**config.mk**
```make
export PLATFORM = asap7
export DESIGN_NAME = vga_frame_tracker
export DESIGN_NICKNAME = d
export VERILOG_FILES = /design/src/rtl/vga_frame_tracker.sv
export SDC_FILE = /design/constraint.sdc
export NUM_CORES = 1
export LEC_CHECK = 0
export BUFFER_PORTS_ARGS = -buffer_cell BUFx4_ASAP7_75t_R
export CORE_ASPECT_RATIO = 1.4
export CORE_MARGIN = 1
export CORE_UTILIZATION = 50
export CORNER = TC
export DETAILED_ROUTE_END_ITERATION = 7
export PLACE_DENSITY = 0.74
export SLEW_MARGIN = 5
export SYNTH_ARGS = -nofsm -noshare
export SYNTH_HDL_FRONTEND = slang
export SYNTH_SLANG_ARGS = --single-unit
export TNS_END_PERCENT = 10
```
**constraint.sdc**
```tcl
# times in ps, capacitances in fF
create_clock -name clock_25 -period 510 [get_ports clock_25]
set_clock_uncertainty 10 [all_clocks]
set_input_delay 51 -clock clock_25 [delete_from_list [all_inputs] [get_ports clock_25]]
set_output_delay 51 -clock clock_25 [all_outputs]
set_load 3 [all_outputs]
```
**src/rtl/vga_frame_tracker.sv**
```systemverilog
// 640x480@60 VGA timing generator with registered sync/video decodes and a
// frame_tik level covering the vertical front porch for game-state updates.
module vga_frame_tracker #(
    parameter int H_VISIBLE = 640,
    parameter int H_FP      = 16,
    parameter int H_SYNC    = 96,
    parameter int H_BP      = 48,
    parameter int V_VISIBLE = 480,
    parameter int V_FP      = 10,
    parameter int V_SYNC    = 2,
    parameter int V_BP      = 33
) (
    input  logic       clock_25,
    input  logic       reset,
    output logic       hsync,
    output logic       vsync,
    output logic       video_on,
    output logic [9:0] pixel_x,
    output logic [9:0] pixel_y,
    output logic       frame_tik,
    output logic [7:0] frame_count
);

    localparam int H_TOTAL = H_VISIBLE + H_FP + H_SYNC + H_BP;
    localparam int V_TOTAL = V_VISIBLE + V_FP + V_SYNC + V_BP;

    localparam logic [9:0] H_LAST     = 10'(H_TOTAL - 1);
    localparam logic [9:0] V_LAST     = 10'(V_TOTAL - 1);
    localparam logic [9:0] V_OVER     = 10'(V_TOTAL);
    localparam logic [9:0] H_VIS_END  = 10'(H_VISIBLE);
    localparam logic [9:0] V_VIS_END  = 10'(V_VISIBLE);
    localparam logic [9:0] HS_START   = 10'(H_VISIBLE + H_FP);
    localparam logic [9:0] HS_END     = 10'(H_VISIBLE + H_FP + H_SYNC);
    localparam logic [9:0] VS_START   = 10'(V_VISIBLE + V_FP);
    localparam logic [9:0] VS_END     = 10'(V_VISIBLE + V_FP + V_SYNC);

    logic [9:0] x_next;
    logic [9:0] y_next;
    logic       x_wrap;
    logic       frame_end;

    // Out-of-range values (>= total) fall back to 0 on the next edge.
    always_comb begin
        x_wrap    = (pixel_x >= H_LAST);
        frame_end = x_wrap && (pixel_y == V_LAST);
        x_next    = x_wrap ? 10'd0 : pixel_x + 10'd1;
        y_next    = pixel_y;
        if (pixel_y >= V_OVER) begin
            y_next = 10'd0;
        end else if (x_wrap) begin
            y_next = (pixel_y >= V_LAST) ? 10'd0 : pixel_y + 10'd1;
        end
    end

    // Outputs decode the next counter value so they line up with the counters.
    always_ff @(posedge clock_25) begin
        if (reset) begin
            pixel_x     <= 10'd0;
            pixel_y     <= 10'd0;
            hsync       <= 1'b1;
            vsync       <= 1'b1;
            video_on    <= 1'b0;
            frame_tik   <= 1'b0;
            frame_count <= 8'd0;
        end else begin
            pixel_x   <= x_next;
            pixel_y   <= y_next;
            video_on  <= (x_next < H_VIS_END) && (y_next < V_VIS_END);
            hsync     <= !((x_next >= HS_START) && (x_next < HS_END));
            vsync     <= !((y_next >= VS_START) && (y_next < VS_END));
            frame_tik <= (y_next >= V_VIS_END) && (y_next < VS_START);
            if (frame_end) begin
                frame_count <= frame_count + 8'd1;
            end
        end
    end

endmodule

```
==> metrics.txt <==
outcome=finished clean; post-route minimum period=384 ps; element type at the critical path end=flop; crit share post-route=75.3%; # resized after CTS=0; Setup CP Type=reg -> reg; post-CTS setup buffers=0; most frequent standard cell in the layout excluding fill and tap cells=INVx1_ASAP7_75t_R; Post-Synthesis Cell Area=25.4 sq um; kind of path behind the tightest hold check=in -> reg; total of warnings raised by yosys=1; max-capacitance violation count=0; Horiz. Die Dim=8.02 microns; DIE HEIGHT=10.4 microns; RD Place Congestion=0.517; total number of vias=1922; fin cells=302; cell repeated most along the worst path=OR5x1_ASAP7_75t_R; final net count=244; max frequency=2600 MHz; cell family with the largest share of critical-path delay=simple AND/OR/NAND/NOR gates; cts-stage hold buffer count=0; critical path arrival=422 ps; WL per Instance=1.58 microns; core utilization of the finished layout=62.6%; number of pins exceeding their max-slew limit in the final report=0; placeable core area=48.6 sq um; maximum clock path buffer count=2; biggest area consumer among synthesized cells=DFFHQNx1_ASAP7_75t_R; CP peak stage delay=75 ps; Peak supply drop=0.000950 V; instance count of the mapped netlist=211; end of the worst register-to-register path=vsync$_SDFF_PP1_; via count of the first global-routing pass=1864; leak pwr=30.9 nW; min-delay src=reset; logic depth of the worst register-to-register path=7; area growth from synthesis to final layout=19.7%; reg-to-reg startpoint=pixel_x[4]$_SDFF_PP0_; total negative slack for setup checks=0 ps; post-DP HPWL=374 microns; number of hold-slack violations in the final timing report=0; CP Cell Sequence=OR5x1 -> AO21x1 -> BUFx3 -> OR3x1 -> XNOR2x1 -> OR5x1 -> OR5x1; post-synth top area share=36.8%; Routed Antenna Nets=0; area of all placed cells without fillers=30.4 sq um; library cell used as clock root buffer=BUFx2_ASAP7_75t_R; average vias per placed instance=6.36; relative max-transition margin=71.0%; final setup violating endpoints=0; slowest cell on the critical path=OR5x1_ASAP7_75t_R; Ant. Diodes=0; placed insts=295; maximum fanout along the worst path=12; Area contributors post-synth=DFFHQNx1_ASAP7_75t_R 37%, INVx1_ASAP7_75t_R 6.9%, AND3x1_ASAP7_75t_R 6.2%, AO21x1_ASAP7_75t_R 4.1%, OR4x1_ASAP7_75t_R 4.0%; most frequent cells in the layout=40 x INVx1_ASAP7_75t_R, 33 x BUFx4_ASAP7_75t_R, 32 x DFFHQNx1_ASAP7_75t_R, 18 x AND3x1_ASAP7_75t_R, 12 x AO21x1_ASAP7_75t_R; total global routing track utilization=7.36%; H-Tree Level Count=2; post-synthesis area per instance=0.120 sq um; Die Footprint=83.7 sq um; ports placed on the boundary=34; largest net degree at the start of global routing=14; drt total wl=476 microns; total congestion overflow after global routing=0; detailed router's first-iteration violation count=13; Num CTS Buffers=5; Placed Instance Area=29.8 sq um; register-to-register path setup slack=126 ps; number of search-and-repair iterations in the first detailed-routing pass=2; total number of placement rows=30; DR DRC count=0; flip-flop and latch count after synthesis=32; initial core utilization=52.3%; data required time of the worst path=548 ps; clock latency on the worst-skew pair=51 ps; clock input transition at the sequential cells of the worst setup and hold paths=30 ps; power per cell area=4150 mW/mm^2; fraction of the yosys area taken by sequential cells=36.8%; fraction of layout cells with a size suffix above 1=28.9%; number of buffers and inverters on the critical path=1; first-pass GRT wire length=813 microns; unrepaired setup endpoints after global routing=no; number of clock sinks seen by CTS=32; Hold EP=pixel_y[3]$_SDFF_PP0_; Worst-Margin Slew=92.9 ps; Distinct cells, synth=30; Buffers on Ports=33; launching instance or port of the critical path=pixel_x[4]$_SDFF_PP0_; kind of start point of the critical path=flop; Synthesized Nets=213; Hold Path Cell Cnt=2; CTS tree=built
worst max-delay path by stage:
stage,endpoint,slack [ps],cells past startpoint
final,vsync$_SDFF_PP1_,126,7
after detailed placement,frame_count[7]$_SDFFE_PP0P_,131,6
after global placement,frame_count[7]$_SDFFE_PP0P_,134,6
after floorplan,frame_count[7]$_SDFFE_PP0P_,144,7
after CTS,vsync$_SDFF_PP1_,126,7
after global routing,vsync$_SDFF_PP1_,117,7
power breakdown:
group          internal (W)  switching, W
clock network     0.0000171     0.0000246
registers         0.0000747    0.00000131
logic            0.00000392    0.00000434
layer usage:
layer,track usage (%),up-vias,routed length (microns)
M3,15.9,112,251
M7,0,-,0
M5,2.58,0,15
M6,0,0,0
M2,14.1,1010,166
M1,-,780,-
M4,3.06,20,43
sequential cells by signal, summed over array words and instances, names as in the netlist:
register	flops
pixel_y	10
frame_tik	1
frame_count	8
pixel_x	10
video_on	1
hsync	1
vsync	1
cells in the mapped netlist:
library cell           n
AND3x1_ASAP7_75t_R    18
AO21x1_ASAP7_75t_R    12
OR3x1_ASAP7_75t_R      8
OAI22x1_ASAP7_75t_R    2
AOI22x1_ASAP7_75t_R    1
AND2x2_ASAP7_75t_R    10
AO221x1_ASAP7_75t_R    2
AND4x1_ASAP7_75t_R     4
OA21x2_ASAP7_75t_R     3
XNOR2x2_ASAP7_75t_R    4
AO22x1_ASAP7_75t_R     1
NOR2x1_ASAP7_75t_R     7
INVx1_ASAP7_75t_R     40
OA22x2_ASAP7_75t_R     3
AO211x2_ASAP7_75t_R    1
OR2x2_ASAP7_75t_R      4
AOI21x1_ASAP7_75t_R    6
OR4x1_ASAP7_75t_R     10
XNOR2x1_ASAP7_75t_R    2
BUFx3_ASAP7_75t_R      5
NAND2x1_ASAP7_75t_R   11
OAI21x1_ASAP7_75t_R    5
DFFHQNx1_ASAP7_75t_R  32
BUFx2_ASAP7_75t_R      5
AND5x1_ASAP7_75t_R     5
OA211x2_ASAP7_75t_R    2
OR5x1_ASAP7_75t_R      5
AOI211x1_ASAP7_75t_R   1
XOR2x2_ASAP7_75t_R     1
AND3x2_ASAP7_75t_R     1
layout make-up:
cell class	count	area [sq um]
clock buffers	7	0.598
flip-flops and latches	32	9.33
fillers	283	18.2
inverters	40	1.75
well taps	60	1.75
multi-input cells	129	13.5
repair buffers	34	3.46
kinds of logic (layout without fill, tap and decap cells):
logic type      count (synthesis)  count (layout)  synth area share, %
simple gates                   83              83                 30.6
buf+inv                        50              81                 10.1
xor+xnor                        7               7                 4.54
flops                          32              32                 36.8
compound gates                 39              39                 18.0
metrics by stage:
step / hold slack, ps / setup slack, ps / total power [W]
2_1_floorplan: 46.7 / 144 / 0.0000857
3_3_place_gp: 49.9 / 134 / 0.0000876
3_5_place_dp: 50.4 / 131 / 0.0000876
4_1_cts: 12.5 / 126 / 0.000127
5_1_grt: 12.0 / 117 / 0.000129
6_report: 13.0 / 126 / 0.000126
worst register-to-register path: stages (launching register included):
cell and delay (ps):
DFFHQNx1_ASAP7_75t_R 70, OR5x1_ASAP7_75t_R 75, AO21x1_ASAP7_75t_R 33, BUFx3_ASAP7_75t_R 29, OR3x1_ASAP7_75t_R 41, XNOR2x1_ASAP7_75t_R 24
OR5x1_ASAP7_75t_R 52, OR5x1_ASAP7_75t_R 48
Power figures use the tool's default switching activity.
